<file path="config.mk">
export PLATFORM = asap7
export DESIGN_NAME = stream_compare_multi
export DESIGN_NICKNAME = d
export VERILOG_FILES = /design/src/rtl/stream_compare_pkg.sv /design/src/rtl/stream_compare_fifo.sv /design/src/rtl/stream_compare_multi.sv
export SDC_FILE = /design/constraint.sdc
export NUM_CORES = 1
export LEC_CHECK = 0
export BUFFER_PORTS_ARGS = -buffer_cell BUFx2_ASAP7_75t_R
export CAP_MARGIN = 20
export CORE_MARGIN = 1
export CORE_UTILIZATION = 51
export CORNER = WC
export CTS_CLUSTER_SIZE = 8
export DETAILED_ROUTE_END_ITERATION = 12
export GPL_TIMING_DRIVEN = 0
export PLACE_DENSITY_LB_ADDON = 0.25
export RECOVER_POWER = 50
export SETUP_SLACK_MARGIN = 2.0
export SLEW_MARGIN = 20
export SYNTH_ARGS = -nofsm -noshare
export SYNTH_HDL_FRONTEND = slang
export SYNTH_SLANG_ARGS = --single-unit
</file>
<file path="constraint.sdc">
# times in ps, capacitances in fF
create_clock -name clk -period 3090 [get_ports clk]
set_input_delay 618 -clock clk [delete_from_list [all_inputs] [get_ports clk]]
set_output_delay 618 -clock clk [all_outputs]
set_load 1 [all_outputs]
</file>
<file path="src/rtl/stream_compare_pkg.sv">
// Shared types and helpers for the multi-width stream comparator.
// Holds the FSM state encoding, per-pop count deltas and the popcount / saturating-add functions.
package stream_compare_pkg;

    localparam int CNT_WIDTH_DEF = 32;
    localparam int MAX_TDATA_W   = 512;
    localparam int MAX_CNT_W     = 64;
    localparam int POP_W         = 10;

    typedef enum logic [1:0] {
        ST_IDLE = 2'b00,
        ST_RUN  = 2'b01,
        ST_HALT = 2'b10
    } state_t;

    // Amount each live counter advances on one pop (word/err are 0 or 1).
    typedef struct packed {
        logic [POP_W-1:0] word;
        logic [POP_W-1:0] err;
        logic [POP_W-1:0] bit_err;
    } status_t;

    function automatic logic [POP_W-1:0] popcount(input logic [MAX_TDATA_W-1:0] v);
        logic [POP_W-1:0] n;
        n = '0;
        for (int i = 0; i < MAX_TDATA_W; i++) begin
            n = n + POP_W'(v[i]);
        end
        return n;
    endfunction

    // a is never above max_v, so the guard below cannot underflow.
    function automatic logic [MAX_CNT_W-1:0] sat_add(input logic [MAX_CNT_W-1:0] a,
                                                     input logic [MAX_CNT_W-1:0] b,
                                                     input logic [MAX_CNT_W-1:0] max_v);
        if (b > (max_v - a)) begin
            return max_v;
        end else begin
            return a + b;
        end
    endfunction

endpackage

</file>
<file path="src/rtl/stream_compare_fifo.sv">
// Per-side synchronous FIFO with synchronous flush; read data is the head word, valid while not empty.
module stream_compare_fifo
    import stream_compare_pkg::*;
#(
    parameter int W  = 32,
    parameter int AW = 3
) (
    input  logic         clk,
    input  logic         aresetn,
    input  logic         i_flush,
    input  logic         i_wr_en,
    input  logic [W-1:0] i_wr_data,
    input  logic         i_rd_en,
    output logic [W-1:0] o_rd_data,
    output logic         o_full,
    output logic         o_empty
);

    localparam int DEPTH = 1 << AW;

    logic [W-1:0] r_mem [DEPTH];
    logic [AW:0]  r_wr_ptr;
    logic [AW:0]  r_rd_ptr;
    logic         w_do_wr;
    logic         w_do_rd;

    assign o_empty   = (r_wr_ptr == r_rd_ptr);
    assign o_full    = (r_wr_ptr[AW] != r_rd_ptr[AW]) && (r_wr_ptr[AW-1:0] == r_rd_ptr[AW-1:0]);
    assign w_do_wr   = i_wr_en && !o_full && !i_flush;
    assign w_do_rd   = i_rd_en && !o_empty && !i_flush;
    assign o_rd_data = r_mem[r_rd_ptr[AW-1:0]];

    // Pointer update; flush empties the FIFO regardless of same-cycle traffic.
    always_ff @(posedge clk or negedge aresetn) begin
        if (!aresetn) begin
            r_wr_ptr <= '0;
            r_rd_ptr <= '0;
        end else if (i_flush) begin
            r_wr_ptr <= '0;
            r_rd_ptr <= '0;
        end else begin
            if (w_do_wr) r_wr_ptr <= r_wr_ptr + {{AW{1'b0}}, 1'b1};
            if (w_do_rd) r_rd_ptr <= r_rd_ptr + {{AW{1'b0}}, 1'b1};
        end
    end

    // Storage array write port.
    always_ff @(posedge clk) begin
        if (w_do_wr) r_mem[r_wr_ptr[AW-1:0]] <= i_wr_data;
    end

endmodule

</file>
<file path="src/rtl/stream_compare_multi.sv">
// Word-by-word comparator of two AXI-Stream inputs with skew FIFOs, masked compare,
// saturating word/error/bit-error counters, first-error capture and a latched snapshot.
module stream_compare_multi
    import stream_compare_pkg::*;
#(
    parameter int TDATA_WIDTH = 32,
    parameter int FIFO_AW     = 3,
    parameter int CNT_WIDTH   = CNT_WIDTH_DEF
) (
    input  logic                   clk,
    input  logic                   aresetn,
    input  logic [TDATA_WIDTH-1:0] S_AXIS_0_TDATA,
    input  logic                   S_AXIS_0_TVALID,
    output logic                   S_AXIS_0_TREADY,
    input  logic [TDATA_WIDTH-1:0] S_AXIS_1_TDATA,
    input  logic                   S_AXIS_1_TVALID,
    output logic                   S_AXIS_1_TREADY,
    input  logic                   ctrl_enable,
    input  logic                   ctrl_clear,
    input  logic                   ctrl_stop_on_err,
    input  logic                   ctrl_latch,
    input  logic [TDATA_WIDTH-1:0] cmp_mask,
    output logic [CNT_WIDTH-1:0]   snap_word_count,
    output logic [CNT_WIDTH-1:0]   snap_err_count,
    output logic [CNT_WIDTH-1:0]   snap_bit_err_count,
    output logic                   first_err_valid,
    output logic [CNT_WIDTH-1:0]   first_err_index,
    output logic [TDATA_WIDTH-1:0] first_err_xor,
    output logic                   skew_fault,
    output logic [1:0]             state
);

    localparam logic [MAX_CNT_W-1:0] CNT_MAX = MAX_CNT_W'({CNT_WIDTH{1'b1}});

    state_t                 r_state;
    logic                   r_rst_done;
    logic [CNT_WIDTH-1:0]   r_word, r_err, r_bit_err;
    logic [CNT_WIDTH-1:0]   r_snap_word, r_snap_err, r_snap_bit_err;
    logic                   r_fe_valid;
    logic [CNT_WIDTH-1:0]   r_fe_index;
    logic [TDATA_WIDTH-1:0] r_fe_xor;
    logic                   r_skew;

    logic                   w_full0, w_full1, w_empty0, w_empty1;
    logic [TDATA_WIDTH-1:0] w_rd0, w_rd1;
    logic                   w_tready0, w_tready1;
    logic                   w_run, w_flush, w_wr0, w_wr1, w_pop, w_mism, w_skew;
    logic [TDATA_WIDTH-1:0] w_diff;
    status_t                w_delta;
    logic [CNT_WIDTH-1:0]   w_word_nxt, w_err_nxt, w_bit_err_nxt;

    assign w_run   = (r_state == ST_RUN);
    assign w_flush = ctrl_clear || (r_state == ST_IDLE);
    assign w_wr0   = w_run && S_AXIS_0_TVALID && w_tready0;
    assign w_wr1   = w_run && S_AXIS_1_TVALID && w_tready1;
    assign w_pop   = w_run && !w_empty0 && !w_empty1 && !ctrl_clear;
    assign w_diff  = (w_rd0 ^ w_rd1) & cmp_mask;
    assign w_mism  = w_pop && (w_diff != '0);
    assign w_skew  = w_run && ((w_full0 && w_empty1) || (w_full1 && w_empty0));

    stream_compare_fifo #(.W(TDATA_WIDTH), .AW(FIFO_AW)) u_fifo0 (
        .clk       (clk),
        .aresetn   (aresetn),
        .i_flush   (w_flush),
        .i_wr_en   (w_wr0),
        .i_wr_data (S_AXIS_0_TDATA),
        .i_rd_en   (w_pop),
        .o_rd_data (w_rd0),
        .o_full    (w_full0),
        .o_empty   (w_empty0)
    );

    stream_compare_fifo #(.W(TDATA_WIDTH), .AW(FIFO_AW)) u_fifo1 (
        .clk       (clk),
        .aresetn   (aresetn),
        .i_flush   (w_flush),
        .i_wr_en   (w_wr1),
        .i_wr_data (S_AXIS_1_TDATA),
        .i_rd_en   (w_pop),
        .o_rd_data (w_rd1),
        .o_full    (w_full1),
        .o_empty   (w_empty1)
    );

    // Ready per state: IDLE sinks everything, RUN backpressures on full, HALT and reset stall.
    always_comb begin
        w_tready0 = 1'b0;
        w_tready1 = 1'b0;
        if (r_rst_done) begin
            case (r_state)
                ST_IDLE: begin
                    w_tready0 = 1'b1;
                    w_tready1 = 1'b1;
                end
                ST_RUN: begin
                    w_tready0 = !w_full0;
                    w_tready1 = !w_full1;
                end
                default: begin
                    w_tready0 = 1'b0;
                    w_tready1 = 1'b0;
                end
            endcase
        end else begin
            w_tready0 = 1'b0;
            w_tready1 = 1'b0;
        end
    end

    // Counter deltas for the current pop.
    always_comb begin
        w_delta = '0;
        if (w_pop) begin
            w_delta.word = POP_W'(1'b1);
            if (w_diff != '0) begin
                w_delta.err     = POP_W'(1'b1);
                w_delta.bit_err = popcount(MAX_TDATA_W'(w_diff));
            end else begin
                w_delta.err     = '0;
                w_delta.bit_err = '0;
            end
        end else begin
            w_delta = '0;
        end
    end

    assign w_word_nxt    = CNT_WIDTH'(sat_add(MAX_CNT_W'(r_word),    MAX_CNT_W'(w_delta.word),    CNT_MAX));
    assign w_err_nxt     = CNT_WIDTH'(sat_add(MAX_CNT_W'(r_err),     MAX_CNT_W'(w_delta.err),     CNT_MAX));
    assign w_bit_err_nxt = CNT_WIDTH'(sat_add(MAX_CNT_W'(r_bit_err), MAX_CNT_W'(w_delta.bit_err), CNT_MAX));

    // Holds ready low for the first cycle out of reset.
    always_ff @(posedge clk or negedge aresetn) begin
        if (!aresetn) r_rst_done <= 1'b0;
        else          r_rst_done <= 1'b1;
    end

    // Control FSM; clear overrides every transition.
    always_ff @(posedge clk or negedge aresetn) begin
        if (!aresetn) begin
            r_state <= ST_IDLE;
        end else if (ctrl_clear) begin
            r_state <= ctrl_enable ? ST_RUN : ST_IDLE;
        end else begin
            case (r_state)
                ST_IDLE: r_state <= ctrl_enable ? ST_RUN : ST_IDLE;
                ST_RUN: begin
                    if (!ctrl_enable)                      r_state <= ST_IDLE;
                    else if (w_mism && ctrl_stop_on_err)   r_state <= ST_HALT;
                    else                                   r_state <= ST_RUN;
                end
                ST_HALT: r_state <= ctrl_enable ? ST_HALT : ST_IDLE;
                default: r_state <= ST_IDLE;
            endcase
        end
    end

    // Live counters, snapshot, first-error capture and sticky skew flag.
    always_ff @(posedge clk or negedge aresetn) begin
        if (!aresetn) begin
            r_word         <= '0;
            r_err          <= '0;
            r_bit_err      <= '0;
            r_snap_word    <= '0;
            r_snap_err     <= '0;
            r_snap_bit_err <= '0;
            r_fe_valid     <= 1'b0;
            r_fe_index     <= '0;
            r_fe_xor       <= '0;
            r_skew         <= 1'b0;
        end else if (ctrl_clear) begin
            r_word         <= '0;
            r_err          <= '0;
            r_bit_err      <= '0;
            r_snap_word    <= '0;
            r_snap_err     <= '0;
            r_snap_bit_err <= '0;
            r_fe_valid     <= 1'b0;
            r_fe_index     <= '0;
            r_fe_xor       <= '0;
            r_skew         <= 1'b0;
        end else begin
            r_word    <= w_word_nxt;
            r_err     <= w_err_nxt;
            r_bit_err <= w_bit_err_nxt;
            if (ctrl_latch) begin
                r_snap_word    <= r_word;
                r_snap_err     <= r_err;
                r_snap_bit_err <= r_bit_err;
            end
            if (w_mism && !r_fe_valid) begin
                r_fe_valid <= 1'b1;
                r_fe_index <= r_word;
                r_fe_xor   <= w_diff;
            end
            if (w_skew) r_skew <= 1'b1;
        end
    end

    assign S_AXIS_0_TREADY    = w_tready0;
    assign S_AXIS_1_TREADY    = w_tready1;
    assign snap_word_count    = r_snap_word;
    assign snap_err_count     = r_snap_err;
    assign snap_bit_err_count = r_snap_bit_err;
    assign first_err_valid    = r_fe_valid;
    assign first_err_index    = r_fe_index;
    assign first_err_xor      = r_fe_xor;
    assign skew_fault         = r_skew;
    assign state              = r_state;

endmodule

</file>
==> summary.txt, run 1 <==
STA
  • Slew HR: -19.1%
  • Worst setup margin: 940 ps
  • Max Clk Rate: 465 MHz
  • Tightest Pin Transition: 381 ps
  • Final setup violating endpoints: 0
  • TNS Setup: 0 ps
  • RSZ-0062 raised after global routing: no
  • Post-route minimum period: 2150 ps
  • Fin. max-slew vios: 158
  • Worst Clk Skew: 22.5 ps
  • Crit share post-route: 69.6%
  • Final Hold Viols: 0

Synth
  • Compound-Gate Fraction of Synth Area: 21.3%
  • Simple-gate share of the synthesized area: 20.2%
  • Syn Area/Cell: 0.132 sq um
  • XOR/XNOR Fraction of Synth Area: 4.55%
  • Largest family of logic cells by synthesized area: compound AO/OA/AOI/OAI gates
  • Seq/Total Area, Yosys: 44.1%
  • Share of the synthesized area in the top cell type: 25.9%
  • Adder-Cell Fraction of Synth Area: 1.08%
  • Largest cells by area after synthesis: DFFHQNx1, DFFASRHQNx1, AO21x1
  • Yosys warns: 1
  • Gate Count Post-Synth: 4,360
  • Post-Synthesis Cell Area: 576 sq um
  • Synth cell types: 42
  • Synthesized flop and latch total: 789
  • Synth area leader: DFFHQNx1

Cells and area
  • Nets: 5,140
  • Area Overhead vs Synth: 14.0%
  • Final Cell Area: 657 sq um
  • Ant. Diodes: 0
  • Layout cell share with drive strength beyond 1: 32.7%

Critical path
  • Crit path capture: r_bit_err[13]
  • CP delay by family, top: buffers and inverters
  • CP Capture Type: flop
  • Worst path bufs/invs: 10
  • Data arrival time of the critical path: 2267 ps
  • Type of the worst setup path: flop to flop
  • Startpoint Class: flop
  • Worst path slowest cell: FAx1
  • Max FO, Critical Path: 10
  • Critical Path Stages: 36
  • Max incr delay on CP: 135 ps
  • Most frequent CP cell: XNOR2x2
  • Worst reg2reg path depth: 36
  • Reg2reg end: r_bit_err[13]
  • Flop-to-flop setup slack: 940 ps
  • Worst Setup SP: u_fifo0.r_rd_ptr[1]
  • Critical Path RT: 3207 ps
  • RR Startpoint: u_fifo0.r_rd_ptr[1]

Status
  • Status: complete, but fails checks
  • Failing checks: max-slew violations

Place
  • Pre-CTS setup slack: 905 ps
  • Post-DP HPWL: 10,800 microns
  • Placed Area: 620 sq um
  • Gp weighted congestion: 0.607
  • Port buffer count: 268

Global routing
  • First-pass GRT wire length: 21,500 microns
  • Largest net degree at the start of global routing: 57
  • Vias in the first global route: 36,500
  • Grt total ovfl: 0
  • Total Routing Usage GR: 13.8%

Clock network
  • CTS Sinks: 789
  • Clock slew at reported path FFs: 19 ps
  • CTS tree: built
  • Post-cts gate resize count: 0
  • H-tree level count: 3
  • Setup bufs post-CTS: 0
  • TritonCTS Buffers: 108
  • Clock root buffer: BUFx8
  • Hold buffer count at cts: 0
  • CTS Buffer Depth: 3
  • Clk Latency, worst-skew pair: 166 ps

Drt
  • Drt drc: 0
  • Final ANT Viol Nets: 0
  • Vias/cell: 7.76
  • Final wirelength: 15,000 microns
  • Vias: 41,700
  • Pre-antenna DRT Iters: 4
  • Initial drt markers: 923
  • DR WL/cell: 2.78 microns

Pwr
  • Leakage: 8.26 uW
  • Power Dens Cells: 1160 nW/um^2
  • Worst vdd rail ir drop: 1630 uV

Floorplan
  • I/O pins: 270
  • Chip Width: 35.6 microns
  • Initial Utilization: 51.3%
  • Rows: 124
  • DIE HEIGHT: 35.6 microns
  • Core Area: 1120 sq um
  • Die Area: 1270 sq um

Run
  • Max-cap violations: 0

Hold path
  • Hold Path Class: flop to flop
==> how the worst min path moves through the flow <==
| stage | cells past startpoint | to | startpoint | slack [ps] |
|---|---|---|---|---|
| 2_1_floorplan | 1 | u_fifo0.r_mem[7][5] | u_fifo0.r_mem[7][5] | 74 |
| 3_3_place_gp | 1 | skew_fault | skew_fault | 86 |
| 3_5_place_dp | 1 | skew_fault | skew_fault | 89 |
| 4_1_cts | 1 | skew_fault | skew_fault | 89 |
| 5_1_grt | 1 | skew_fault | skew_fault | 91 |
| 6_report | 1 | skew_fault | skew_fault | 88 |
==> cell usage after synthesis (all sizes together) <==
cell         n
AO21       563
DFFHQN     512
NOR2       511
BUF        429
INV        427
NAND2      397
OA211      331
DFFASRHQN  277
OA21       137
OR3        124
XNOR2      110
AOI21       86
AND2        70
OR2         70
OAI21       65
XOR2        53
OR4         47
AND3        46
MAJ         24
OR5         19
AND4        15
FA          15
AOI22        6
AO221        4
NOR3         4
NAND3        3
AND5         2
AO31         2
AO32         2
AO33         2
AOI211       2
OA22         2
AO22         1
AOI221       1
TIEHI        1
==> cell usage in the layout, fill, tap and decap left out, types with 19 or more instances in the layout <==
| cell | synthesis | layout |
|---|---|---|
| OAI21x1 | 65 | 65 |
| OR5x1 | 19 | 19 |
| AOI21x1 | 86 | 86 |
| AO21x1 | 563 | 563 |
| XOR2x2 | 49 | 49 |
| OA211x2 | 331 | 331 |
| BUFx2 | 413 | 725 |
| NAND2x1 | 397 | 397 |
| OR2x2 | 70 | 70 |
| DFFASRHQNx1 | 277 | 277 |
| AND3x1 | 46 | 46 |
| OR4x1 | 47 | 47 |
| MAJx2 | 24 | 24 |
| TIEHIx1 | 1 | 278 |
| OR3x1 | 122 | 122 |
| INVx1 | 426 | 426 |
| DFFHQNx1 | 512 | 512 |
| NOR2x1 | 511 | 511 |
| AND2x2 | 70 | 70 |
| OA21x2 | 137 | 137 |
| XNOR2x2 | 108 | 108 |
| BUFx16f | 0 | 102 |
==> power by group <==
| part | leakage (uW) | total (uW) | internal, uW | switching, uW |
|---|---|---|---|---|
| Combinational | 5.23 | 229 | 111 | 113 |
| Sequential | 2.21 | 228 | 219 | 6.96 |
| Clock | 0.818 | 306 | 199 | 106 |
==> state kept, by name, summed over array words and instances (netlist names), 32 cells and up <==
| signal | flops |
|---|---|
| first_err_index | 32 |
| r_err | 32 |
| snap_bit_err_count | 32 |
| u_fifo1.r_mem | 256 |
| r_bit_err | 32 |
| first_err_xor | 32 |
| snap_word_count | 32 |
| r_word | 32 |
| snap_err_count | 32 |
| u_fifo0.r_mem | 256 |
==> logic make-up (layout without fill, tap and decap cells) <==
| group | count (synthesis) | in the layout |
|---|---|---|
| flip-flops | 789 | 789 |
| AO/OA/AOI/OAI | 1204 | 1204 |
| other | 1 | 278 |
| XOR/XNOR | 163 | 163 |
| buffers and inverters | 856 | 1285 |
| AND/OR/NAND/NOR | 1308 | 1308 |
| adder cells (fa/ha/maj) | 39 | 39 |
==> area by class of cell <==
| cell class | count | area, sq um |
|---|---|---|
| Tie cell | 278 | 12.2 |
| Clock inverter | 4 | 1.98 |
| Buffer | 429 | 31.7 |
| Tap cell | 311 | 9.07 |
| Inverter | 427 | 18.7 |
| Multi-Input combinational cell | 2714 | 272 |
| Clock buffer | 151 | 37.3 |
| Timing Repair Buffer | 274 | 20.0 |
| Sequential cell | 789 | 254 |
| Fill cell | 6016 | 468 |
==> metal layers <==
metal | vias to the layer above | track usage, % | wire length (microns)
M5 | 8 | 3.69 | 566
M4 | 363 | 3.49 | 1890
M6 | 2 | 0 | 3
M3 | 2983 | 28.4 | 7250
M7 | - | 0 | 0
M2 | 23100 | 31.8 | 5240
M1 | 15200 | - | -
==> worst reg2reg max path: cells and delay by family (launching register included) <==
family,cells,stage delay [ps]
buf+inv,10,609
xor+xnor,8,465
fa+ha+maj,6,443
compound gates,7,269
simple gates,5,237
flops,1,85
==> stage by stage <==
step / util [%] / power (uW) / std cells / hold WS (ps)
floorplan: - / 433 / 4637 / 74.2
global placement: 54.9 / 458 / 5216 / 86.1
detailed placement: 55.1 / 461 / 5222 / 88.8
CTS: 58.6 / 764 / 5377 / 88.8
global route: 58.4 / 785 / 5377 / 91.4
finish: 58.4 / 763 / 5377 / 87.8
Power figures use the tool's default switching activity.
==> run 2: changes to the inputs <==
- clock period: 3090 -> 2110 ps (I/O delays scaled with it)
==> summary.txt, run 2 (synthesis results as in run 1) <==
Critical path
  • Type of the worst setup path: flop to flop (unchanged)
  • Max incr delay on CP: 83 ps (was 135 ps)
  • Worst reg2reg path depth: 38 (was 36)
  • Startpoint Class: flop (unchanged)
  • Critical Path RT: 2227 ps (was 3207 ps)
  • CP Capture Type: flop (unchanged)
  • Data arrival time of the critical path: 2169 ps (was 2267 ps)
  • Max FO, Critical Path: 10 (unchanged)
  • Worst path slowest cell: OR5x1 (was FAx1)

Cells and area
  • Layout fillers: 6,016 (unchanged)
  • FF/Latch Area: 254 sq um (unchanged)
  • Commonest non-fill, non-tap cell in the layout: BUFx2 (unchanged)
  • Nets: 5,148 (was 5,140)
  • Commonest cells after routing, fill and taps aside: BUFx2, AO21x1, DFFHQNx1 (unchanged)
  • Area Overhead vs Synth: 14.1% (was 14.0%)
  • Layout cell share with drive strength beyond 1: 32.8% (was 32.7%)
  • Core Util, Final: 58.5% (was 58.4%)
  • Footprint of the multi-input gates: 272 sq um (unchanged)
  • Ant. Diodes: 0 (unchanged)
  • Final Cell Area: 658 sq um (was 657 sq um)

STA
  • Slew HR: -15.6% (was -19.1%)
  • RSZ-0062 raised after global routing: no (unchanged)
  • Tightest Pin Transition: 370 ps (was 381 ps)
  • Final setup violating endpoints: 0 (unchanged)
  • Fin. max-slew vios: 158 (unchanged)
  • Crit share post-route: 97.3% (was 69.6%)
  • Worst Clk Skew: 23.0 ps (was 22.5 ps)
  • Post-route minimum period: 2052 ps (was 2150 ps)
  • Final Hold Viols: 0 (unchanged)
  • Max Clk Rate: 487 MHz (was 465 MHz)

Drt
  • Vias: 41,600 (was 41,700)
  • Final wirelength: 15,000 microns (about the same)
  • DR WL/cell: 2.78 microns (about the same)
  • Final ANT Viol Nets: 0 (unchanged)
  • Drt drc: 0 (unchanged)
  • Pre-antenna DRT Iters: 4 (unchanged)
  • Initial drt markers: 933 (was 923)
  • Vias/cell: 7.73 (was 7.76)

Pwr
  • Internal power: 799 uW (was 529 uW)
  • Combinational power share: 31.8% (was 30.0%)
  • Seq pwr share: 29.1% (was 29.9%)
  • Total power: 1150 uW (was 763 uW)
  • P_sw: 338 uW (was 226 uW)
  • Worst vdd rail ir drop: 2240 uV (was 1630 uV)
  • Leakage: 8.27 uW (was 8.26 uW)
  • Switching Share: 29.5% (was 29.6%)
  • Clk network pwr share: 39.1% (was 40.1%)
  • Power Dens Cells: 1740 nW/um^2 (was 1160 nW/um^2)

Global routing
  • Largest net degree at the start of global routing: 57 (unchanged)
  • Grt total ovfl: 0 (unchanged)
  • Total Routing Usage GR: 13.8% (about the same)
  • Vias in the first global route: 36,500 (about the same)
  • First-pass GRT wire length: 21,500 microns (about the same)

Run
  • Max-cap violations: 0 (unchanged)

Floorplan
  • Rows: 124 (unchanged)
  • I/O pins: 270 (unchanged)
  • Core Area: 1120 sq um (unchanged)
  • Chip Width: 35.6 microns (unchanged)
  • DIE HEIGHT: 35.6 microns (unchanged)
  • Initial Utilization: 51.3% (unchanged)
  • Die Area: 1270 sq um (unchanged)

Clock network
  • CTS Buffer Depth: 3 (unchanged)
  • Clk Latency, worst-skew pair: 167 ps (was 166 ps)
  • H-tree level count: 3 (unchanged)
  • Clock root buffer: BUFx8 (unchanged)
  • Clock slew at reported path FFs: 18 ps (was 19 ps)
  • CTS Sinks: 789 (unchanged)
  • CTS tree: built (unchanged)
  • TritonCTS Buffers: 108 (unchanged)

Place
  • Placed Area: 620 sq um (unchanged)
  • Gp weighted congestion: 0.607 (unchanged)
  • Post-DP HPWL: 10,800 microns (unchanged)
  • Port buffer count: 268 (unchanged)

Status
  • Failing checks: max-slew violations (unchanged)
  • Status: complete, but fails checks (unchanged)

Hold path
  • Hold Path Class: flop to flop (unchanged)
  • Hold Crit Depth: 1 (unchanged)
==> run 2: cell count changes in the layout (fill, tap and decap cells not counted) <==
cell and change:
BUFx3 +3, BUFx2 +5
==> run 2: path summary, 6_finish.rpt <==
check | slack, ps | to | startpoint
worst min register to register | 88 | skew_fault | skew_fault
worst max register to register | 58 | r_bit_err[13] | u_fifo0.r_rd_ptr[0]
max in group asynchronous | 1055 | first_err_xor[24] | aresetn
worst max-delay path | 58 | r_bit_err[13] | u_fifo0.r_rd_ptr[0]
worst min-delay path | 88 | skew_fault | skew_fault
min in group asynchronous | 369 | snap_word_count[15] | aresetn
==> run 2: cell type report <==
type / count / share of cell area, %
multi-input combinational: 2714 / 41.3
sequential: 789 / 38.7
clock buffer: 151 / 5.68
buffer: 429 / 4.81
timing repair buffer: 282 / 3.14
inverter: 427 / 2.84
tie: 278 / 1.85
tap: 311 / 1.38
clock inverter: 4 / 0.302
==> run 2: power by group through the flow <==
stage	registers, uW	clock network, uW	logic (uW)
global placement	340	0	327
floorplan	339	0	291
finish	334	447	364
CTS	333	449	338
global route	334	463	380
detailed placement	340	0	332
==> run 2: repair_timing <==
| action | in CTS | in global routing |
|---|---|---|
| gates resized for setup | 0 | 1 |
| setup buffers | 1 | 7 |
| hold buffers | 0 | 0 |
| pin swaps | 0 | 3 |
| setup endpoints to repair | 12 | 31 |
==> run 2: metrics by stage <==
step	setup WS, ps	hold WS [ps]	instances	TNS (ps)
floorplan	221	74.2	4637	0
detailed placement	-0.258	88.8	5222	-0.375
global route	7.96	91.4	5385	0
finish	57.7	87.8	5385	0
CTS	21.3	88.8	5378	0
global placement	19.6	86.1	5216	0
==> run 2: layer usage <==
metal	vias up	track usage [%]	routed length (microns)	share of wire (%)
M2	23100	31.8	5260	35
M7	-	0	0	0
M6	2	0	0	0
M4	363	3.49	1880	13
M5	2	3.69	561	3.7
M3	2969	28.5	7270	49
M1	15200	-	-	-
==> run 2: worst max-delay path, delay by kind of cell (launching register included) <==
kind,cells,cell delay (ps)
fa+ha+maj,6,333
simple gates,5,234
compound gates,6,237
buf+inv,13,669
xor+xnor,8,424
flops,1,77
==> run 3: changes to the inputs <==
- CELL_PAD_IN_SITES_DETAIL_PLACEMENT: unset -> 0
- CELL_PAD_IN_SITES_GLOBAL_PLACEMENT: unset -> 1
- CORE_UTILIZATION: 51 -> 49
==> summary.txt, run 3 (synthesis results as in run 1) <==
Pwr
  • Power Dens Cells: 1720 nW/um^2 (was 1740 nW/um^2)
  • Total power: 1130 uW (was 1150 uW)
  • Leakage: 8.26 uW (was 8.27 uW)
  • Worst vdd rail ir drop: 2070 uV (was 2240 uV)

STA
  • Worst setup margin: 54.3 ps (was 57.7 ps)
  • Final setup violating endpoints: 0 (unchanged)
  • RSZ-0062 raised after global routing: no (unchanged)
  • TNS Setup: 0 ps (unchanged)
  • Crit share post-route: 97.4% (was 97.3%)
  • Fin. max-slew vios: 171 (was 158)
  • Post-route minimum period: 2056 ps (was 2052 ps)
  • Worst Clk Skew: 18.9 ps (was 23.0 ps)
  • Slew HR: -26.1% (was -15.6%)
  • Tightest Pin Transition: 404 ps (was 370 ps)
  • Final Hold Viols: 0 (unchanged)
  • Max Clk Rate: 486 MHz (was 487 MHz)

Place
  • Pre-CTS setup slack: 0.00511 ps (was -0.258 ps)
  • Placed Area: 620 sq um (about the same)
  • Gp weighted congestion: 0.605 (was 0.607)
  • Post-DP HPWL: 10,900 microns (was 10,800 microns)
  • Inst Count DP: 5,226 (was 5,222)
  • Port buffer count: 268 (unchanged)

Drt
  • Drt drc: 0 (unchanged)
  • Initial drt markers: 1,005 (was 933)
  • DR WL/cell: 2.86 microns (was 2.78 microns)
  • Vias/cell: 7.71 (was 7.73)
  • Pre-antenna DRT Iters: 4 (unchanged)
  • Final ANT Viol Nets: 0 (unchanged)
  • Final wirelength: 15,400 microns (was 15,000 microns)
  • Vias: 41,500 (was 41,600)

Cells and area
  • Layout cell share with drive strength beyond 1: 32.8% (about the same)
  • Layout fillers: 6,523 (was 6,016)
  • Ant. Diodes: 0 (unchanged)
  • Area Overhead vs Synth: 14.0% (was 14.1%)
  • Commonest cells after routing, fill and taps aside: BUFx2, AO21x1, DFFHQNx1 (unchanged)
  • Nets: 5,147 (was 5,148)
  • Post-Layout Cell Count: 5,388 (was 5,385)
  • Final Cell Area: 657 sq um (was 658 sq um)
  • Commonest non-fill, non-tap cell in the layout: BUFx2 (unchanged)

Clock network
  • CTS Buffer Depth: 3 (unchanged)
  • CTS Sinks: 789 (unchanged)
  • CTS tree: built (unchanged)
  • TritonCTS Buffers: 108 (unchanged)
  • H-tree level count: 3 (unchanged)
  • Clock slew at reported path FFs: 17 ps (was 18 ps)
  • Hold buffer count at cts: 0 (unchanged)
  • Clk Latency, worst-skew pair: 162 ps (was 167 ps)
  • Clock root buffer: BUFx8 (unchanged)

Floorplan
  • Initial Utilization: 49.5% (was 51.3%)
  • Die Area: 1320 sq um (was 1270 sq um)
  • Rows: 126 (was 124)
  • I/O pins: 270 (unchanged)
  • Chip Width: 36.3 microns (was 35.6 microns)
  • Core Area: 1160 sq um (was 1120 sq um)
  • DIE HEIGHT: 36.3 microns (was 35.6 microns)

Global routing
  • First-pass GRT wire length: 22,000 microns (was 21,500 microns)
  • Largest net degree at the start of global routing: 59 (was 57)
  • Total Routing Usage GR: 13.7% (was 13.8%)
  • Grt total ovfl: 0 (unchanged)
  • Vias in the first global route: 36,000 (was 36,500)

Critical path
  • Type of the worst setup path: flop to flop (unchanged)
  • Max incr delay on CP: 101 ps (was 83 ps)
  • Most frequent CP cell: XNOR2x2
  • Startpoint Class: flop (unchanged)
  • Max FO, Critical Path: 10 (unchanged)
  • Critical Path RT: 2225 ps (was 2227 ps)
  • CP Capture Type: flop (unchanged)
  • Worst path slowest cell: FAx1 (was OR5x1)
  • Data arrival time of the critical path: 2171 ps (was 2169 ps)
  • Worst reg2reg path depth: 36 (was 38)

Status
  • Status: complete, but fails checks (unchanged)
  • Failing checks: max-slew violations (unchanged)

Hold path
  • Hold Crit Depth: 1 (unchanged)
  • Hold Path Class: flop to flop (unchanged)

Run
  • Max-cap violations: 0 (unchanged)
## run 3: changes by cell type in the layout (fill, tap and decap cells not counted)
cell        delta
INVx8          +1
CKINVDCx16     -1
CKINVDCx11     +1
BUFx4          -1
CKINVDCx20     -2
INVx2          +1
BUFx2          -5
BUFx16f        +1
INVx1          -1
BUFx3          +4
## run 3: critical path: cells and delay by family, from the launching register on
kind | cells | cell delay, ps
buf+inv | 10 | 515
xor+xnor | 8 | 453
fa+ha+maj | 6 | 398
compound gates | 7 | 300
simple gates | 5 | 239
flops | 1 | 83
## run 3: metrics by stage
step	hold WS, ps	utilization [%]
floorplan	74.2	-
global placement	85.7	53.0
detailed placement	87.4	53.2
CTS	87.3	56.5
global route	90.7	56.4
finish	86.8	56.4
## run 3: power breakdown
part / leakage (uW) / switching (uW) / internal, uW
clock network: 0.811 / 152 / 291
logic: 5.24 / 169 / 179
registers: 2.21 / 10.1 / 321
## run 3: path summary, 6_finish.rpt
kind / startpoint / endpoint / slack (ps)
max: u_fifo0.r_rd_ptr[1] / r_bit_err[20] / 54
min: skew_fault / skew_fault / 87
max reg2reg: u_fifo0.r_rd_ptr[1] / r_bit_err[20] / 54
min reg2reg: skew_fault / skew_fault / 87
max in group asynchronous: aresetn / r_err[9] / 1094
min in group asynchronous: aresetn / snap_word_count[15] / 303
## run 3: cell type report
type                    instances  area, sq um  share of cell area, %
inverters                     427         18.7                   2.85
clock buffers                 151         37.6                   5.72
well taps                     316         9.21                   1.40
tie cells                     278         12.2                   1.85
flip-flops and latches        789          254                   38.7
plain buffers                 429         31.7                   4.83
repair buffers                281         20.5                   3.12
multi-input cells            2714          272                   41.4
clock inverters                 3        0.962                  0.146
## run 3: layer usage
metal	vias to the layer above	global-route usage (%)	routed length, microns
M7	-	0	0
M6	0	0	0
M5	0	2.86	433
M4	329	3.45	1710
M3	2556	28.2	7490
M2	23400	32.4	5750
M1	15200	-	-
## run 3: timing repair
item                       4_1_cts  5_1_grt
resized for setup                1        5
setup endpoints to repair       12       31
setup buffers                    1        7
cloned                           0        0
pin swaps                        0        3
